The PDK used here is IHP SG13G2 with a modified .lib file: the timing, capacitance and power values were changed, while the .lef, .gds and wire RC files are unchanged. All results below are for the modified .lib, and differ from what the original PDK gives.

==> src/rtl/wb_sched_pkg.sv <==
// Shared types and helpers for the Wishbone bus-grant scheduler.
package wb_sched_pkg;

   typedef enum logic [2:0] {
      WB_SCHED_IDLE  = 3'd0,
      WB_SCHED_BUSY  = 3'd1,
      WB_SCHED_TOUT  = 3'd2,
      WB_SCHED_DRAIN = 3'd3,
      WB_SCHED_GAP   = 3'd4
   } wb_sched_state_t;

   localparam int WDOG_W = 16;

   // Bits needed to hold the value v (at least one).
   function automatic int get_width(input int v);
      if (v < 2) return 1;
      return $clog2(v + 1);
   endfunction

endpackage

==> src/rtl/wb_rr_pick.sv <==
// Winner selection: fixed priority among HP requesters, else round-robin
// over the remaining requesters starting just after ptr.
module wb_rr_pick
   import wb_sched_pkg::*;
#(
   parameter int N = 4,
   parameter int W = get_width(N - 1)
) (
   input  logic [N-1:0] req,
   input  logic [N-1:0] hp_mask,
   input  logic [W-1:0] ptr,
   output logic         hit,
   output logic [W-1:0] idx
);

   logic [N-1:0] hp_req;
   logic [N-1:0] rr_req;
   int           j;

   assign hp_req = req & hp_mask;
   assign rr_req = req & ~hp_mask;

   // Scan in reverse search order so the last match is the first in order.
   always_comb begin
      hit = 1'b0;
      idx = '0;
      j   = 0;
      if (|hp_req) begin
         hit = 1'b1;
         for (int i = N - 1; i >= 0; i--) begin
            if (hp_req[i]) idx = W'(i);
         end
      end else begin
         hit = |rr_req;
         for (int k = N; k >= 1; k--) begin
            j = (int'(ptr) + k) % N;
            if (rr_req[j]) idx = W'(j);
         end
      end
   end

endmodule

==> src/rtl/wb_sched.sv <==
// Registered Wishbone bus-grant scheduler with HP priority, round-robin
// sharing and a stalled-slave watchdog.
//
// state | meaning
// IDLE  | no owner, arbitrate incoming requests
// BUSY  | grant held, watchdog running while stb waits for ack/err
// TOUT  | one-cycle timeout err to master, slave side aborted
// DRAIN | slave side aborted, grant held until master drops cyc
// GAP   | one idle cycle between owners, arbitrates like IDLE
module wb_sched
   import wb_sched_pkg::*;
#(
   parameter int              MASTER_COUNT = 4,
   parameter logic [MASTER_COUNT-1:0] HP_MASK = 4'b0001,
   parameter int              TIMEOUT      = 256,
   localparam int             IDX_W        = get_width(MASTER_COUNT - 1)
) (
   input  logic                    wb_clk,
   input  logic                    wb_rst,
   input  logic [MASTER_COUNT-1:0] req_i,
   input  logic                    bus_stb_i,
   input  logic                    bus_ack_i,
   input  logic                    bus_err_i,
   output logic [MASTER_COUNT-1:0] grant_o,
   output logic [IDX_W-1:0]        grant_idx_o,
   output logic                    grant_vld_o,
   output logic                    tout_err_o,
   output logic                    abort_o
);

   wb_sched_state_t   state, state_nxt;
   logic [IDX_W-1:0]  grant_idx, grant_idx_nxt;
   logic [IDX_W-1:0]  rr_ptr, rr_ptr_nxt;
   logic [WDOG_W-1:0] wdog_cnt;
   logic              wdog_clr;
   logic              wdog_hit;
   logic              pick_hit;
   logic [IDX_W-1:0]  pick_idx;

   wb_rr_pick #(
      .N (MASTER_COUNT),
      .W (IDX_W)
   ) u_pick (
      .req     (req_i),
      .hp_mask (HP_MASK),
      .ptr     (rr_ptr),
      .hit     (pick_hit),
      .idx     (pick_idx)
   );

   assign wdog_clr = !bus_stb_i || bus_ack_i || bus_err_i || (state != WB_SCHED_BUSY);
   assign wdog_hit = !wdog_clr && (wdog_cnt == WDOG_W'(TIMEOUT - 1));

   always_ff @(posedge wb_clk) begin
      if (wb_rst) begin
         state     <= WB_SCHED_IDLE;
         grant_idx <= '0;
         rr_ptr    <= IDX_W'(MASTER_COUNT - 1);
         wdog_cnt  <= '0;
      end else begin
         state     <= state_nxt;
         grant_idx <= grant_idx_nxt;
         rr_ptr    <= rr_ptr_nxt;
         wdog_cnt  <= wdog_clr ? '0 : wdog_cnt + 1'b1;
      end
   end

   always_comb begin
      state_nxt     = state;
      grant_idx_nxt = grant_idx;
      rr_ptr_nxt    = rr_ptr;
      case (state)
         WB_SCHED_IDLE, WB_SCHED_GAP: begin
            if (pick_hit) begin
               state_nxt     = WB_SCHED_BUSY;
               grant_idx_nxt = pick_idx;
               if (!HP_MASK[pick_idx]) rr_ptr_nxt = pick_idx;
            end else begin
               state_nxt = WB_SCHED_IDLE;
            end
         end
         WB_SCHED_BUSY: begin
            if (!req_i[grant_idx]) state_nxt = WB_SCHED_GAP;
            else if (wdog_hit)     state_nxt = WB_SCHED_TOUT;
         end
         WB_SCHED_TOUT: begin
            state_nxt = req_i[grant_idx] ? WB_SCHED_DRAIN : WB_SCHED_GAP;
         end
         WB_SCHED_DRAIN: begin
            if (!req_i[grant_idx]) state_nxt = WB_SCHED_GAP;
         end
         default: state_nxt = WB_SCHED_IDLE;
      endcase
   end

   // Outputs decode from registered state and index only.
   always_comb begin
      grant_vld_o = (state == WB_SCHED_BUSY) || (state == WB_SCHED_TOUT) ||
                    (state == WB_SCHED_DRAIN);
      tout_err_o  = (state == WB_SCHED_TOUT);
      abort_o     = (state == WB_SCHED_TOUT) || (state == WB_SCHED_DRAIN);
      grant_idx_o = grant_idx;
      grant_o     = '0;
      if (grant_vld_o) grant_o[grant_idx] = 1'b1;
   end

endmodule

==> config.mk <==
export PLATFORM = ihp-sg13g2
export DESIGN_NAME = wb_sched
export DESIGN_NICKNAME = d
export VERILOG_FILES = /design/src/rtl/wb_sched_pkg.sv /design/src/rtl/wb_rr_pick.sv /design/src/rtl/wb_sched.sv
export SDC_FILE = /design/constraint.sdc
export NUM_CORES = 1
export LEC_CHECK = 0
export BUFFER_PORTS_ARGS = -buffer_cell sg13g2_buf_4
export CELL_PAD_IN_SITES_DETAIL_PLACEMENT = 1
export CELL_PAD_IN_SITES_GLOBAL_PLACEMENT = 1
export CORE_MARGIN = 24
export CORE_UTILIZATION = 47
export CTS_BUF_LIST = sg13g2_buf_4
export DETAILED_ROUTE_END_ITERATION = 6
export LIB_FILES = /design/modified/sg13g2_stdcell_typ_1p20V_25C.lib
export PLACE_DENSITY = 0.84
export SLEW_MARGIN = 40
export SYNTH_ARGS = -nofsm -noshare
export SYNTH_HDL_FRONTEND = slang
export SYNTH_SLANG_ARGS = --single-unit
==> constraint.sdc <==
create_clock -name wb_clk -period 1.5 [get_ports wb_clk]
set_clock_uncertainty 0.15 [all_clocks]
set_input_delay 0.15 -clock wb_clk [delete_from_list [all_inputs] [get_ports wb_clk]]
set_output_delay 0.15 -clock wb_clk [all_outputs]
set_load 0.01 [all_outputs]
==> ihp-sg13g2_excerpts/config.mk <==
# Excerpt of ihp-sg13g2/config.mk
# The design's config.mk overrides what is set with ?=.
export DONT_USE_CELLS += \
sg13g2_lgcp_1 \
sg13g2_sighold \
sg13g2_slgcp_1 \
sg13g2_dfrbp_2
export IO_PLACER_V ?= Metal2
export IO_PLACER_H ?= Metal3
export CORE_MARGIN ?= 17.5
export PLACE_DENSITY ?= 0.65
export MIN_ROUTING_LAYER    ?= Metal2
export MAX_ROUTING_LAYER    ?= Metal5
==> ihp-sg13g2_excerpts/tech.lef <==
# Excerpt of ihp-sg13g2/lef/sg13g2_tech.lef
LAYER Metal1
  TYPE ROUTING ;
  DIRECTION HORIZONTAL ;
  PITCH 0.42 ;
  WIDTH 0.16 ;
END Metal1
LAYER Metal2
  TYPE ROUTING ;
  DIRECTION VERTICAL ;
  PITCH 0.48 ;
  WIDTH 0.20 ;
END Metal2
LAYER Metal3
  TYPE ROUTING ;
  DIRECTION HORIZONTAL ;
  PITCH 0.42 ;
  WIDTH 0.20 ;
END Metal3
LAYER Metal4
  TYPE ROUTING ;
  DIRECTION VERTICAL ;
  PITCH 0.48 ;
  WIDTH 0.20 ;
END Metal4
LAYER Metal5
  TYPE ROUTING ;
  DIRECTION HORIZONTAL ;
  PITCH 0.42 ;
  WIDTH 0.20 ;
END Metal5
# Excerpt of ihp-sg13g2/lef/sg13g2_stdcell.lef
SITE CoreSite
  CLASS CORE ;
  SIZE 0.48 BY 3.78 ;
END CoreSite
==> ihp-sg13g2_excerpts/setRC.tcl <==
# Excerpt of ihp-sg13g2/setRC.tcl
# kohm/um and pF/um, for estimates until the routed wires are extracted.
set_layer_rc -layer Metal2 -resistance 2.53519E-03 -capacitance 1.69121E-04
set_layer_rc -layer Metal3 -resistance 1.54329E-03 -capacitance 1.82832E-04
set_layer_rc -layer Metal4 -resistance 6.31424E-04 -capacitance 1.66454E-04
set_layer_rc -layer Metal5 -resistance 6.84051E-04 -capacitance 8.57431E-05
set_wire_rc -signal -resistance 2.07259E-03 -capacitance 1.73072E-04
set_wire_rc -clock -resistance 2.48603E-03 -capacitance 1.44812E-04
==> ihp-sg13g2_excerpts/modified/cells.lib <==
/* modified .lib: these are not the original PDK's values */
/* Excerpt of the modified library that the flow read. It holds, for a selection of cell families,
   the type with the most total area after synthesis of the first run. Some cells of the worst setup
   path after synthesis of the first run are included. Some of that path's arcs have their delay
   table, with only the index points near the path's slews and loads. The other tables are samples,
   cut to their first index points. Everything else is left out. */
/* /design/modified/sg13g2_stdcell_typ_1p20V_25C.lib (modified) */
library (sg13g2_stdcell_typ_1p20V_25C) {
  delay_model : table_lookup;
  capacitive_load_unit (1,pf);
  leakage_power_unit : "1pW";
  time_unit : "1ns";
  voltage_unit : "1V";
  nom_voltage : 1.2;
  power_lut_template (POWER_7x7ds1) {
    variable_1 : input_transition_time;
    variable_2 : total_output_net_capacitance;
  }
  lu_table_template (TIMING_DELAY_7x7ds1) {
    variable_1 : input_net_transition;
    variable_2 : total_output_net_capacitance;
  }
  power_lut_template (passive_POWER_7x1ds1) {
    variable_1 : input_transition_time;
  }
  cell (sg13g2_a21oi_1) {
    area : 9.072;
    cell_leakage_power : 57.2385;
    pin (Y) {
      direction : "output";
      function : "!((A1*A2)+B1)";
      timing () {
        related_pin : "A2";
        timing_sense : negative_unate;
        timing_type : combinational;
        cell_rise (TIMING_DELAY_7x7ds1) {
          index_1 ("0.0186, 0.0966");
          index_2 ("0.001, 0.0234");
          values ( \
            "0.0582422, 0.197638", \
            "0.088112, 0.232815" \
          );
        }
      }
    }
    pin (A1) {
      direction : "input";
      capacitance : 0.00235086;
    }
    pin (A2) {
      direction : "input";
      capacitance : 0.0023786;
    }
    pin (B1) {
      direction : "input";
      capacitance : 0.00224507;
    }
  }
  cell (sg13g2_and4_1) {
    area : 14.5152;
    cell_leakage_power : 147.352;
    pin (X) {
      direction : "output";
      function : "(A*B*C*D)";
      timing () {
        related_pin : "B";
        timing_sense : positive_unate;
        timing_type : combinational;
        cell_rise (TIMING_DELAY_7x7ds1) {
          index_1 ("0.0186, 0.0966, 0.174");
          index_2 ("0.001, 0.0234");
          values ( \
            "0.127583, 0.210797", \
            "0.157046, 0.240545", \
            "0.18056, 0.26552" \
          );
        }
      }
    }
    pin (A) {
      direction : "input";
      capacitance : 0.00180103;
    }
    pin (B) {
      direction : "input";
      capacitance : 0.0018968;
    }
    pin (C) {
      direction : "input";
      capacitance : 0.0018933;
    }
    pin (D) {
      direction : "input";
      capacitance : 0.00189935;
    }
  }
  cell (sg13g2_buf_8) {
    area : 23.5872;
    cell_leakage_power : 748.105;
    pin (X) {
      direction : "output";
      function : "A";
      timing () {
        related_pin : "A";
        timing_sense : positive_unate;
        timing_type : combinational;
        cell_rise (TIMING_DELAY_7x7ds1) {
          index_1 ("0.0186, 0.0966");
          index_2 ("0.001, 0.1872");
          values ( \
            "0.0441376, 0.101682", \
            "0.074006, 0.132479" \
          );
        }
      }
    }
    pin (A) {
      direction : "input";
      capacitance : 0.00753789;
    }
  }
  cell (sg13g2_dfrbpq_1) {
    area : 48.9888;
    cell_leakage_power : 270.573;
    pin (Q) {
      direction : "output";
      function : "IQ";
      timing () {
        related_pin : "CLK";
        timing_sense : non_unate;
        timing_type : rising_edge;
        cell_rise (TIMING_DELAY_7x7ds1) {
          index_1 ("0.0186, 0.0966, 0.174");
          index_2 ("0.001, 0.0234, 0.039");
          values ( \
            "0.142244, 0.201616, 0.241034", \
            "0.176434, 0.236329, 0.275852", \
            "0.199792, 0.259578, 0.299091" \
          );
        }
      }
    }
    pin (CLK) {
      direction : "input";
      capacitance : 0.00274198;
      internal_power () {
        rise_power (passive_POWER_7x1ds1) {
          index_1 ("0.0186, 0.0966, 0.174");
          values ( \
            "0.0193319, 0.0186559, 0.0187021" \
          );
        }
      }
    }
    pin (D) {
      direction : "input";
      capacitance : 0.00140542;
    }
    pin (RESET_B) {
      direction : "input";
      capacitance : 0.00503579;
    }
    ff (IQ,IQN) {
      clear : "RESET_B'";
      clocked_on : "CLK";
      next_state : "D";
    }
  }
  cell (sg13g2_inv_1) {
    area : 5.4432;
    cell_leakage_power : 44.7323;
    pin (Y) {
      direction : "output";
      function : "!(A)";
      timing () {
        related_pin : "A";
        timing_sense : negative_unate;
        timing_type : combinational;
        cell_rise (TIMING_DELAY_7x7ds1) {
          index_1 ("0.0186, 0.0966, 0.174");
          index_2 ("0.001, 0.0234");
          values ( \
            "0.0259115, 0.10697", \
            "0.0501901, 0.160498", \
            "0.0623187, 0.202898" \
          );
        }
      }
    }
    pin (A) {
      direction : "input";
      capacitance : 0.00312552;
    }
  }
  cell (sg13g2_mux4_1) {
    area : 38.1024;
    cell_leakage_power : 460.325;
    pin (X) {
      direction : "output";
      function : "(A0*(!S0*!S1))+(A1*(S0*!S1))+(A2*(!S0*S1))+(A3*(S0*S1))";
      timing () {
        related_pin : "A0";
        timing_sense : positive_unate;
        timing_type : combinational;
        cell_rise (TIMING_DELAY_7x7ds1) {
          index_1 ("0.0186, 0.0966");
          index_2 ("0.001, 0.0234, 0.039");
          values ( \
            "0.141618, 0.22369, 0.270006", \
            "0.175559, 0.257771, 0.304104" \
          );
        }
      }
    }
    pin (A0) {
      direction : "input";
      capacitance : 0.00314411;
    }
    pin (A1) {
      direction : "input";
      capacitance : 0.00311851;
    }
    pin (A2) {
      direction : "input";
      capacitance : 0.00314259;
    }
    pin (A3) {
      direction : "input";
      capacitance : 0.00321238;
    }
    pin (S0) {
      direction : "input";
      capacitance : 0.00932112;
    }
    pin (S1) {
      direction : "input";
      capacitance : 0.0056704;
    }
  }
  cell (sg13g2_nand2_1) {
    area : 7.2576;
    cell_leakage_power : 55.247;
    pin (Y) {
      direction : "output";
      function : "!(A*B)";
    }
    pin (A) {
      direction : "input";
      capacitance : 0.00282821;
    }
    pin (B) {
      direction : "input";
      capacitance : 0.00291856;
    }
  }
  cell (sg13g2_nand3_1) {
    area : 9.072;
    pin (Y) {
      direction : "output";
      function : "!(A*B*C)";
      timing () {
        related_pin : "B";
        timing_sense : negative_unate;
        timing_type : combinational;
        cell_fall (TIMING_DELAY_7x7ds1) {
          index_1 ("0.0186, 0.0966");
          index_2 ("0.001, 0.0234");
          values ( \
            "0.0682429, 0.241463", \
            "0.101505, 0.285523" \
          );
        }
      }
    }
    pin (A) {
      direction : "input";
      capacitance : 0.00282217;
    }
    pin (B) {
      direction : "input";
      capacitance : 0.0029493;
    }
    pin (C) {
      direction : "input";
      capacitance : 0.00291959;
    }
  }
  cell (sg13g2_nor2_1) {
    area : 7.2576;
    cell_leakage_power : 63.0219;
    pin (Y) {
      direction : "output";
      function : "!(A+B)";
      timing () {
        related_pin : "A";
        timing_sense : negative_unate;
        timing_type : combinational;
        cell_rise (TIMING_DELAY_7x7ds1) {
          index_1 ("0.0186, 0.0966, 0.174");
          index_2 ("0.001, 0.0234, 0.039");
          values ( \
            "0.0322999, 0.133146, 0.202276", \
            "0.0505202, 0.157111, 0.226473", \
            "0.0604204, 0.178021, 0.248268" \
          );
        }
      }
      internal_power () {
        related_pin : "B";
        rise_power (POWER_7x7ds1) {
          index_1 ("0.0186, 0.0966, 0.174");
          index_2 ("0.001, 0.0234, 0.039");
          values ( \
            "0.00429406, 0.00509722, 0.00510204", \
            "0.0041337, 0.0046103, 0.00467858", \
            "0.00442992, 0.00456778, 0.00460438" \
          );
        }
      }
    }
    pin (A) {
      direction : "input";
      capacitance : 0.00282783;
    }
    pin (B) {
      direction : "input";
      capacitance : 0.00271473;
    }
  }
  cell (sg13g2_o21ai_1) {
    area : 9.072;
    cell_leakage_power : 93.7136;
    pin (Y) {
      direction : "output";
      function : "!((A1+A2)*B1)";
      timing () {
        related_pin : "A1";
        timing_sense : negative_unate;
        timing_type : combinational;
        cell_rise (TIMING_DELAY_7x7ds1) {
          index_1 ("0.0186, 0.0966");
          index_2 ("0.001, 0.0234, 0.039");
          values ( \
            "0.0741941, 0.248226, 0.367392", \
            "0.105837, 0.284196, 0.403676" \
          );
        }
      }
    }
    pin (A1) {
      direction : "input";
      capacitance : 0.00380985;
    }
    pin (A2) {
      direction : "input";
      capacitance : 0.00377488;
    }
    pin (B1) {
      direction : "input";
      capacitance : 0.00362688;
    }
  }
  cell (sg13g2_or3_1) {
    area : 12.7008;
    cell_leakage_power : 102.415;
    pin (X) {
      direction : "output";
      function : "(A+B+C)";
      timing () {
        related_pin : "C";
        timing_sense : positive_unate;
        timing_type : combinational;
        cell_fall (TIMING_DELAY_7x7ds1) {
          index_1 ("0.0966, 0.174, 0.3294, 0.6408");
          index_2 ("0.001, 0.0234, 0.039");
          values ( \
            "0.156849, 0.24051, 0.282807", \
            "0.182445, 0.267558, 0.310378", \
            "0.221318, 0.308867, 0.351765", \
            "0.275111, 0.369745, 0.413293" \
          );
        }
      }
    }
    pin (A) {
      direction : "input";
      capacitance : 0.00233481;
    }
    pin (B) {
      direction : "input";
      capacitance : 0.00227487;
    }
    pin (C) {
      direction : "input";
      capacitance : 0.00216277;
    }
  }
  cell (sg13g2_tiehi) {
    area : 7.2576;
    cell_leakage_power : 31.3557;
    pin (L_HI) {
      direction : "output";
      function : "1";
    }
  }
  cell (sg13g2_xor2_1) {
    area : 14.5152;
    cell_leakage_power : 96.1048;
    pin (X) {
      direction : "output";
      function : "(A^B)";
      timing () {
        related_pin : "A";
        timing_sense : non_unate;
        timing_type : combinational;
        cell_rise (TIMING_DELAY_7x7ds1) {
          index_1 ("0.0186, 0.0966");
          index_2 ("0.001, 0.0234");
          values ( \
            "0.0634243, 0.20592", \
            "0.0943268, 0.241668" \
          );
        }
      }
      internal_power () {
        related_pin : "B";
        rise_power (POWER_7x7ds1) {
          index_1 ("0.0186, 0.0966");
          index_2 ("0.001, 0.0234, 0.039");
          values ( \
            "0.0105386, 0.00991763, 0.0095966", \
            "0.0095051, 0.00942276, 0.00921535" \
          );
        }
      }
    }
    pin (A) {
      direction : "input";
      capacitance : 0.00488348;
    }
    pin (B) {
      direction : "input";
      capacitance : 0.00436527;
    }
  }
}
The following results are with the modified .lib, not the original.
; Word-level counts from Yosys, hierarchy flattened
; Index checks and enable logic that the tools add are counted.
[totals]
ff_bits = 23
wordCells = 81
out_inout_bits = 9
[op_classes]
n_bitwise = 5
mux = 31
reduce_logical = 21
magnitude_cmp = 7
n_eq_ne = 8
addsub = 5
[ops]
columns = cell, n
row1 = "adder 16 x 1 -> 16 bit, second input constant", 1
row2 = "== test 16 x 8 -> 1 bit, second input constant", 1
row3 = "less-than comparator 3 x 4 -> 1 bit, second input constant", 4
row4 = 2-to-1 mux 1 bit, 13
row5 = binary-select mux 1 bit (select 2 bit), 6
row6 = 2-to-1 mux 3 bit, 4
row7 = one-hot mux 3 bit (4 select lines), 1
row8 = OR reduction 2 bit, 6
row9 = 2-to-1 mux 2 bit, 5
row10 = "== test 3 x 2 -> 1 bit, second input constant", 2
row11 = logical OR 1 bit, 6
row12 = "less-than comparator 2 x 3 -> 1 bit, second input constant", 2
row13 = "adder 2 x 1 -> 2 bit, second input constant", 2
row14 = "adder 2 bit, second input constant", 2
row15 = "AND 1 bit, first input constant", 4
row16 = 2-to-1 mux 4 bit, 1
row17 = AND reduction 2 bit, 2
row18 = "== test 3 x 1 -> 1 bit, second input constant", 1
row19 = "== test 3 bit, second input constant", 1
row20 = zero test 3 bit, 1
row21 = "!= test 3 x 1 -> 1 bit, second input constant", 1
row22 = "!= test 3 bit, second input constant", 1
row23 = AND reduction 3 bit, 1
row24 = OR reduction 3 bit, 1
row25 = 6 further kinds, 8

; Logic depth before layout (Yosys ltp)
; Gate-level depths: netlist of the first run.
[depth]
ltp_word = 15
mapped_depth = 5
ltp_nobuf = 5

; Hierarchy
; Synthesis of the first run repeated with hierarchy kept, for this count alone.
[hier_totals]
cells_unflattened = 150
hier_area_um2 = 2391.4
[modules_own_cells]
columns = module, n_inst, area_each_um2, cells_per_inst
row1 = wb_sched, 1, 2082.9, 119
row2 = wb_rr_pick, 1, 308.4, 31

; Least setup slack after synthesis of the first run
; Ideal clock, no wire load.
[synth_timing]
kind = register to register
start = register wdog_cnt[1]
end = register wdog_cnt[11]
t_required_ps = 1232
setup_slack_ps = 390
arrival_ps = 842
path_stages_with_launch = 6
synth_period_minus_slack_ps = 1110
setup_ps = 118
path_buffers = 1
path_cell_list = dfrbpq_1 > and4_1 > buf_8 > nand3_1 > or3_1 > a21oi_1
[synth_via]
elab_chain_cells = 1
[synth_rtl]
columns = element, line_no
row1 = start: declaration, wb_sched.sv:34  ; logic [WDOG_W-1:0] wdog_cnt;
row2 = start signal: assignment, wb_sched.sv:64  ; wdog_cnt <= wdog_clr ? '0 : wdog_cnt + 1'b1;
row3 = adder 16 x 1 -> 16 bit, wb_sched.sv:64
; Every way passes these cells.
; A chain may end at the register's enable or synchronous reset.

; Worst setup path in the final report of the first run
[layout_timing]
start = register wdog_cnt[0]
end = register wdog_cnt[12]
; The elaborated chain is that of the path after synthesis.

; The excerpt's cells in the synthesized netlist of the first run
[synth_cells_by_type]
columns = cell, n, total_area_um2
row1 = dfrbpq_1, 23, 1126.7
row2 = nor2_1, 18, 130.6
row3 = xor2_1, 7, 101.6
row4 = o21ai_1, 9, 81.6
row5 = and4_1, 5, 72.6
row6 = nand2_1, 8, 58.1
row7 = a21oi_1, 6, 54.4
row8 = nand3_1, 5, 45.4
row9 = mux4_1, 1, 38.1
row10 = or3_1, 3, 38.1
row11 = inv_1, 5, 27.2
row12 = buf_8, 1, 23.6
row13 = tiehi, 1, 7.3
row14 = types not in the excerpt (13), 35, 379.2
row15 = all cells, 127, 2184.5

; Slew, load and delay along the worst setup path after synthesis of the first run
; Ideal clock, no wire load.
[synth_launch]
kind = register to register
launch_clk_at_ns = 0.0000
[synth_path_arcs]
columns = cell, pins, edge_in_out, input_transition_ns, output_load_pF, arc_delay_ns, t_out_ns
row1 = dfrbpq_1, CLK->Q, rise->rise, 0.0000, 0.0124, 0.1641, 0.1641
row2 = and4_1, B->X, rise->rise, 0.0553, 0.0077, 0.1662, 0.3304
row3 = buf_8, A->X, rise->rise, 0.0570, 0.0264, 0.0667, 0.3971
row4 = nand3_1, B->Y, rise->fall, 0.0224, 0.0156, 0.1829, 0.5800
row5 = or3_1, C->X, fall->fall, 0.1971, 0.0023, 0.1934, 0.7733
row6 = a21oi_1, A2->Y, fall->rise, 0.0399, 0.0014, 0.0689, 0.8422
[synth_capture]
arrival_ns = 0.8422
t_required_ns = 1.2317
setup_slack_ns = 0.3895

The following results are with the modified .lib, not the original.
==> metrics.yaml, run 1 <==
clock_tree:
  clkSinkCount: 23
  htreeDepth: 2
  cts_buffers: 5
  clockRootBuffer: "buf_4"
  cts_tree: "built"
  post-cts-setup-buffers: 0
  cts_max_path_buffers: 2
  clkTransAtPathRegs_ps: 30
  post_cts_resized: 0
  clkLatencyLatePin_ps: 140
routing:
  wl_per_cell_um: 22.8
  drtIter0Drc: 71
  vias: 999
  vias_per_cell: 5.77
  drt_wl_total_um: 3940
  drtAntennaViolNets: 0
  first_pass_iters: 4
  drcViolationCount: 0
critical_path:
  regToRegEndpoint: "wdog_cnt[12]"
  r2r-start: "wdog_cnt[0]"
  r2r_slack_ps: 240
  start_kind: "flip-flop"
  worstSetupPathType: "flip-flop to flip-flop"
  worstPathCellList: "and4_1, nand3_1, or3_1, a21oi_1"
  critPathSlowestCell: "nand3_1"
  cp-end-kind: "flip-flop"
  crit_fanout: 6
  reg2regPathDepth: 4
  arrival_ps: 1130
  required_ps: 1380
  max_stage_delay_ps: 280
final_layout:
  nNetsFinal: 183
  syn_to_final_growth_pct: 22.1
  fin_cells: 173
  num_antenna_cells: 0
  drive_gt1_share_pct: 12.7
  final_util_pct: 60.9
yosys:
  yosys.area.top_type: "dfrbpq_1"
  synth_most_common_cell: "dfrbpq_1"
  syn_avg_cell_area_um2: 17.2
  ys_warn_count: 1
  ys_ff_latch: 23
  synth_area_leaders: "dfrbpq_1 52%, nor2_1 6.0%, xor2_1 4.7%"
  yosysSeqAreaShare_pct: 51.6
  yosys_most_used_dff: "dfrbpq_1"
  ys_types: 26
  synthDominantCellAreaShare_pct: 51.6
  postSynthCellCount: 127
  syn-cell-area_um2: 2180
  yosys-top-cells-count: "23 x dfrbpq_1, 18 x nor2_1, 9 x o21ai_1, 8 x nand2_1, 7 x xor2_1"
sta:
  drv_fanout: 0
  min_period_over_period_pct: 83.8
  rsz0062_at_grt: "false"
  tightest_slew_ps: 253
  hold_viol: 0
  tns_ps: 0
  maxSlewViolCount: 0
  fmax_ghz: 0.795
  slew_headroom_pct: 89.9
  fin_crit_ps: 1260
  setup_viol: 0
  worst_slack_ps: 243
global_route:
  grt_use_total_pct: 4.40
  grt_pass1_wl_um: 6700
  grt_max_degree: 9
  first_global_vias: 1054
  antenna_found_initial: 0
  grt_overflow: 0
floorplanning:
  start_util_pct: 49.9
  ios: 18
  die_h_um: 116
  fp-row-count: 17
  n_tap_cell: 0
  fp.dieW_um: 116
  core_area_um2: 4380
  die_area_um2: 13500
placed_design:
  placed_cells: 166
  gp_congestion: 0.539
  dp_hpwl_um: 3170
  post-place-ws_ps: 251
  numPortBuffers: 17
min_path:
  hold_end: "wdog_cnt[0]"
  hold_path.class: "flip-flop to flip-flop"
  holdPathStages: 1
  hold_start: "wdog_cnt[0]"
power:
  p_leak_nw: 60.6
  ir_drop_v: 0.00801
  p_per_area_nw_per_um2: 745
status:
  status: "complete, no violations"
job:
  cap_violations: 0
## report_power, final
part	switching [W]	internal, W
Sequential	0.0000106	0.00147
Combinational	0.0000455	0.0000834
Clock	0.000124	0.000251
## worst max path at each step
stage                     depth (start not counted)            to         from  slack (ps)
after floorplan                                   5  wdog_cnt[11]  wdog_cnt[1]         390
after global placement                            4  wdog_cnt[12]  wdog_cnt[0]         310
after detailed placement                          4  wdog_cnt[12]  wdog_cnt[0]         250
after CTS                                         4  wdog_cnt[12]  wdog_cnt[0]         240
after global routing                              4  wdog_cnt[11]  wdog_cnt[0]         150
final                                             4  wdog_cnt[12]  wdog_cnt[0]         240
## cells by family (layout without fill, tap and decap cells)
group	Yosys count	count (layout)	synth area share [%]
xor gates and xnor gates	12	12	7.97
muxes	1	1	1.74
and+or+nand+nor	65	65	27.9
DFF	23	23	51.6
buffers and inverters	8	32	3.07
other	1	23	0.332
AOI/OAI and AO/OA	17	17	7.39
## sequential cells by signal, indices dropped and copies added (netlist names)
register,count
wdog_cnt,16
state,3
rr_ptr,2
grant_idx_o,2
## through the flow
| step | total power (W) | hold slack [ps] | area (um^2) |
|---|---|---|---|
| 4_1_cts | 0.00200 | 129 | 2670 |
| 3_3_place_gp | 0.00162 | 109 | 2570 |
| 2_1_floorplan | 0.00155 | 49.3 | 2340 |
| 6_report | 0.00199 | 122 | 2670 |
| 3_5_place_dp | 0.00162 | 120 | 2570 |
| 5_1_grt | 0.00203 | 156 | 2670 |
## layout by cell type (no fill, tap or decap)
master,instances
and2_1,1
and4_1,5
nand3_1,5
inv_1,6
nand2_1,8
dlygate4sd3_1,1
nand4_1,5
nand2b_1,4
dfrbpq_1,23
nand3b_1,1
tiehi,23
or2_1,2
or3_1,3
buf_1,3
nor2_1,18
a21oi_1,6
a21o_1,2
nor2b_1,2
nor4_1,3
and3_1,3
xor2_1,7
xnor2_1,5
nor3_1,5
buf_4,22
mux4_1,1
o21ai_1,9
## final cells by class
cell class / count / area (um^2)
clock inverters: 1 / 5.44
fillers: 295 / 1710
repair buffers: 21 / 285
multi-input cells: 95 / 983
clock buffers: 5 / 72.6
inverters: 5 / 27.2
tie cells: 23 / 167
flip-flops and latches: 23 / 1130
## critical path, delay by kind of cell (launching register included)
family / cells / cell delay [ps]
AND/OR/NAND/NOR: 3 / 710
flip-flops: 1 / 200
AO/OA/AOI/OAI: 1 / 80
## routing by layer
| metal | wire length [um] | part of all wire (%) | global-route usage (%) |
|---|---|---|---|
| Metal2 | 2290 | 58 | 12.5 |
| Metal3 | 1530 | 39 | 5.88 |
| Metal4 | 111 | 2.8 | 0 |
| Metal5 | 0 | 0 | 0 |
## timing repair
| item | 4_1_cts | 5_1_grt |
|---|---|---|
| hold endpoints to repair | 3 | 0 |
| hold buffers | 1 | 0 |
| endpoints found under the setup margin | 0 | 0 |
(Power assumes the default switching activity.)
==> run 2: changes to the inputs <==
--- a/config.mk
+++ b/config.mk
@@ -9,11 +9,11 @@
 export CELL_PAD_IN_SITES_DETAIL_PLACEMENT = 1
 export CELL_PAD_IN_SITES_GLOBAL_PLACEMENT = 1
 export CORE_MARGIN = 24
-export CORE_UTILIZATION = 47
+export CORE_UTILIZATION = 42
 export CTS_BUF_LIST = sg13g2_buf_4
 export DETAILED_ROUTE_END_ITERATION = 6
 export LIB_FILES = /design/modified/sg13g2_stdcell_typ_1p20V_25C.lib
-export PLACE_DENSITY = 0.84
+export PLACE_DENSITY = 0.79
 export SLEW_MARGIN = 40
 export SYNTH_ARGS = -nofsm -noshare
 export SYNTH_HDL_FRONTEND = slang
==> constraint.sdc (replaced) <==
create_clock -name wb_clk -period 1.1 [get_ports wb_clk]
set_clock_uncertainty 0.15 [all_clocks]
set_input_delay 0.11 -clock wb_clk [delete_from_list [all_inputs] [get_ports wb_clk]]
set_output_delay 0.11 -clock wb_clk [all_outputs]
set_load 0.01 [all_outputs]
The following results are with the modified .lib, not the original.
==> metrics.yaml, run 2 (same netlist as run 1, synthesis figures left out) <==
critical_path:
  r2r-start: "wdog_cnt[3]"
  crit_buf_inv: 1
  reg2regPathDepth: 5
  cp-end-kind: "flip-flop"
  worstPathCellList: "and4_2, nand4_1, buf_2, o21ai_1, a21oi_1"
  crit_start: "wdog_cnt[3]"
  crit_fanout: 5
  r2r_slack_ps: -10
  arrival_ps: 1000
  cp_num_cells: 5
  regToRegEndpoint: "wdog_cnt[14]"
  critPathSlowestCell: "and4_2"
  required_ps: 990
  path_delay_family: "simple AND/OR/NAND/NOR gates"
  max_stage_delay_ps: 230
  worstSetupPathType: "flip-flop to flip-flop"
  worstSetupEndpoint: "wdog_cnt[14]"
  start_kind: "flip-flop"
sta:
  tightest_slew_ps: 183
  setup_viol: 1
  slew_headroom_pct: 92.7
  maxSlewViolCount: 0
  rsz0062_at_grt: "true"
  fmax_ghz: 0.900
  fin_crit_ps: 1110
  min_period_over_period_pct: 101
  drv_fanout: 0
  hold_viol: 0
  worst_slack_ps: -11.3
  fin_hold_ws_ps: 84.8
floorplanning:
  fp-row-count: 18
  n_tap_cell: 0
  core_area_um2: 4900
  die_h_um: 120
  ios: 18
  die_area_um2: 14400
  start_util_pct: 44.6
  fp.dieW_um: 120
final_layout:
  syn_to_final_growth_pct: 31.2
  nNetsFinal: 204
  final_common_cell: "tiehi"
  reg.largest.list: "wdog_cnt (16), state (3)"
  layout_common_cells: "23 x tiehi, 22 x buf_4, 19 x dfrbpq_1, 18 x nor2_1, 18 x buf_1"
  fin_cells: 194
  drive_gt1_share_pct: 19.6
  num_antenna_cells: 0
  largest_reg_flops: 16
  max_flop_register: "wdog_cnt"
power:
  intPower_w: 0.00248
  p_seq_share_pct: 73.9
  p_leak_nw: 74.1
  power.share.switching_pct: 9.45
  p_per_area_nw_per_um2: 954
  ir_drop_v: 0.0282
  p_clk_share_pct: 19.1
  p_sw_w: 0.000259
  comb_power_share_pct: 6.9
placed_design:
  dp_hpwl_um: 3350
  placed_cells: 181
  numPortBuffers: 17
  gp_congestion: 0.511
routing:
  drtAntennaViolNets: 0
  wl_per_cell_um: 22.6
  drt_wl_total_um: 4380
  drcViolationCount: 0
  vias_per_cell: 5.51
  vias: 1068
  first_pass_iters: 4
  drtIter0Drc: 75
min_path:
  hold_path.class: "input port to flip-flop"
clock_tree:
  cts_max_path_buffers: 2
  cts_buffers: 5
  clkTransAtPathRegs_ps: 40
  cts_tree: "built"
  htreeDepth: 2
  clockRootBuffer: "buf_4"
  clkLatencyLatePin_ps: 150
  clkSinkCount: 23
global_route:
  grt_use_total_pct: 4.32
  grt_max_degree: 8
  antenna_found_initial: 0
  grt_pass1_wl_um: 6880
  first_global_vias: 1150
  grt_overflow: 0
status:
  status: "finished, violations left"
  violations: "negative setup slack"
job:
  cap_violations: 0
## run 2: per-layer routing
layer | wire length (um) | GRT usage, % | vias up
Metal1 | - | - | 572
Metal2 | 2680 | 12.0 | 489
Metal3 | 1650 | 6.03 | 7
Metal4 | 55 | 0 | 0
Metal5 | 0 | 0 | -
## run 2: worst min-delay path by stage
stage	startpoint	to	slack, ps	cells after the start
4_1_cts	req_i[2]	grant_idx_o[0]	80	3
5_1_grt	req_i[2]	grant_idx_o[0]	100	3
2_1_floorplan	wb_rst	state[2]	9	1
3_3_place_gp	wb_rst	grant_idx_o[1]	90	2
3_5_place_dp	wb_rst	grant_idx_o[0]	90	2
6_report	req_i[2]	grant_idx_o[0]	80	3
## run 2: what timing repair did
item	4_1_cts	5_1_grt
gates resized for setup	4	13
setup buffers	1	6
hold buffers	1	0
endpoints found under the hold margin	3	0
pin swaps	6	15
endpoints found under the setup margin	8	20
## run 2: power by group through the flow
stage | Combinational [W] | Sequential [W] | Clock (W)
after global placement | 0.000169 | 0.00204 | 0
final | 0.000190 | 0.00202 | 0.000523
after detailed placement | 0.000173 | 0.00204 | 0
after global routing | 0.000205 | 0.00202 | 0.000574
after floorplan | 0.0000816 | 0.00204 | 0
after CTS | 0.000183 | 0.00202 | 0.000537
## run 2: final cells by class
type | instances | area, um^2
clock inverters | 1 | 5.44
fillers | 329 | 2030
flip-flops and latches | 23 | 1130
clock buffers | 5 | 72.6
inverters | 5 | 30.8
repair buffers | 42 | 463
tie cells | 23 | 167
multi-input cells | 95 | 994
## run 2: per-stage QoR
step | TNS [ps] | util, % | instance area [um^2] | power (W) | worst slack [ps]
finish | -11.3 | 58.5 | 2870 | 0.00273 | -11.3
CTS | -10.3 | 57.0 | 2790 | 0.00274 | -8.05
detailed placement | -109 | 54.7 | 2680 | 0.00221 | -34.9
global route | -345 | 58.5 | 2870 | 0.00280 | -58.6
floorplan | -30.9 | - | 2340 | 0.00212 | -10.5
global placement | 0 | 54.7 | 2680 | 0.00221 | 37.4
## run 2: worst register-to-register path, delay by kind of cell (launching register included)
family / cells / stage delay [ps]
AND/OR/NAND/NOR: 2 / 410
flip-flops: 1 / 170
AO/OA/AOI/OAI: 2 / 170
buffers and inverters: 1 / 100
==> run 3: changes to the inputs <==
==> constraint.sdc (replaced) <==
create_clock -name wb_clk -period 1.1 [get_ports wb_clk]
set_clock_uncertainty 0.15 [all_clocks]
set_input_delay 0.165 -clock wb_clk [delete_from_list [all_inputs] [get_ports wb_clk]]
set_output_delay 0.165 -clock wb_clk [all_outputs]
set_load 0.01 [all_outputs]
The following results are with the modified .lib, not the original.
==> metrics.yaml, run 3 (same netlist as run 1, synthesis figures left out) <==
routing:
  drtIter0Drc: 27
  drtAntennaViolNets: 0
  drcViolationCount: 0
  vias_per_cell: 5.41
  vias: 1071
  wl_per_cell_um: 21.6
  first_pass_iters: 4
  drt_wl_total_um: 4270
sta:
  rsz0062_at_grt: "true"
  setup_viol: 0
  hold_viol: 0
  min_period_over_period_pct: 99.8
  fin_crit_ps: 1100
  fmax_ghz: 0.911
  drv_fanout: 0
  slew_headroom_pct: 92.4
  maxSlewViolCount: 0
  tightest_slew_ps: 189
  worst_slack_ps: 2.51
  fin_hold_ws_ps: 139
critical_path:
  start_kind: "flip-flop"
  worstSetupPathType: "flip-flop to flip-flop"
  cp-end-kind: "flip-flop"
  path_delay_family: "simple AND/OR/NAND/NOR gates"
  crit_buf_inv: 1
  required_ps: 980
  crit_fanout: 5
  max_stage_delay_ps: 190
  arrival_ps: 980
  critPathSlowestCell: "and4_1"
  worstPathCellList: "and4_1, nand3_1, buf_2, or3_1, a21oi_2"
final_layout:
  reg.largest.list: "wdog_cnt (16), state (3)"
  fin_area_um2: 2940
  largest_reg_flops: 16
  drive_gt1_share_pct: 23.7
  final_common_cell: "tiehi"
  nNetsFinal: 208
  syn_to_final_growth_pct: 34.8
  fin_cells: 198
  layout_common_cells: "23 x tiehi, 20 x buf_4, 20 x buf_1, 15 x nor2_1, 15 x dfrbpq_1"
  num_antenna_cells: 0
  max_flop_register: "wdog_cnt"
  fillers: 336
power:
  power_w: 0.00276
  p_seq_share_pct: 73.4
  p_clk_share_pct: 18.7
  p_leak_nw: 71.5
  p_sw_w: 0.000259
  p_per_area_nw_per_um2: 937
  power.share.switching_pct: 9.39
  intPower_w: 0.00250
  ir_drop_v: 0.00642
  comb_power_share_pct: 7.9
global_route:
  grt_overflow: 0
  globalRoutemetal3Util_pct: 6.33
  antenna_found_initial: 0
  grt_busiest_layer: "Metal2"
  grtUsagemetal2_pct: 11.5
  grt_max_degree: 9
  grt_pass1_wl_um: 6870
  grt_use_total_pct: 4.31
  first_global_vias: 1166
  grt.metal4_usage_pct: 0
clock_tree:
  clkLatencyLatePin_ps: 150
  htreeDepth: 2
  cts_tree: "built"
  clockRootBuffer: "buf_4"
  clkSinkCount: 23
  cts_max_path_buffers: 2
  cts_buffers: 5
  clkTransAtPathRegs_ps: 40
floorplanning:
  fp-row-count: 18
  fp.dieW_um: 120
  n_tap_cell: 0
  die_h_um: 120
  start_util_pct: 44.6
  core_area_um2: 4900
  die_area_um2: 14400
  ios: 18
placed_design:
  dp_hpwl_um: 3250
  post-place-ws_ps: -10.4
  placed_cells: 178
  gp_congestion: 0.511
  numPortBuffers: 17
  placed_area_um2: 2660
status:
  status: "complete, no violations"
job:
  cap_violations: 0
min_path:
  hold_path.class: "input port to flip-flop"
-- run 3: cell count changes in the layout (fill, tap and decap cells not counted), sizes merged --
cell / delta
buf: +4
-- run 3: repair_timing --
action | in CTS | in global routing
setup buffers | 4 | 9
pin swaps | 3 | 14
endpoints found under the setup margin | 7 | 18
resized for setup | 4 | 23
hold buffers | 1 | 0
endpoints found under the hold margin | 3 | 0
-- run 3: worst paths after layout --
check | startpoint | slack, ps | end | cells past startpoint
setup / recovery | wdog_cnt[6] | 3 | wdog_cnt[11] | 5
hold / removal | req_i[2] | 140 | grant_idx_o[0] | 3
setup reg to reg | wdog_cnt[6] | 3 | wdog_cnt[11] | 5
hold reg to reg | wdog_cnt[0] | 160 | wdog_cnt[0] | 2
-- run 3: layout make-up --
cell class / instances / area [um^2] / area share, %
flip-flops and latches: 23 / 1140 / 38.8
multi-input cells: 95 / 1020 / 34.5
repair buffers: 46 / 513 / 17.4
tie cells: 23 / 167 / 5.67
clock buffers: 5 / 72.6 / 2.46
inverters: 5 / 29.0 / 0.986
clock inverters: 1 / 5.44 / 0.185
-- run 3: power groups by stage --
stage,Clock (W),Combinational [W],Sequential [W]
6_report,0.000516,0.000218,0.00202
5_1_grt,0.000562,0.000237,0.00202
4_1_cts,0.000529,0.000188,0.00202
2_1_floorplan,0,0.0000816,0.00204
3_3_place_gp,0,0.000170,0.00204
3_5_place_dp,0,0.000173,0.00204
-- run 3: tightest hold or removal path: cells and delay by family --
kind,cells,cell delay (ps)
AOI/OAI and AO/OA,2,180
buffers and inverters,1,60
-- run 3: routing by layer --
layer	vias to the layer above	wire length, um
Metal5	-	0
Metal4	0	21
Metal3	6	1690
Metal2	480	2560
Metal1	585	-
-- run 3: stage by stage --
stage	setup TNS (ps)	utilization, %
final	0	60.1
after floorplan	-30.9	-
after global routing	-310	60.1
after global placement	0	54.3
after CTS	0	57.0
after detailed placement	-20.3	54.3
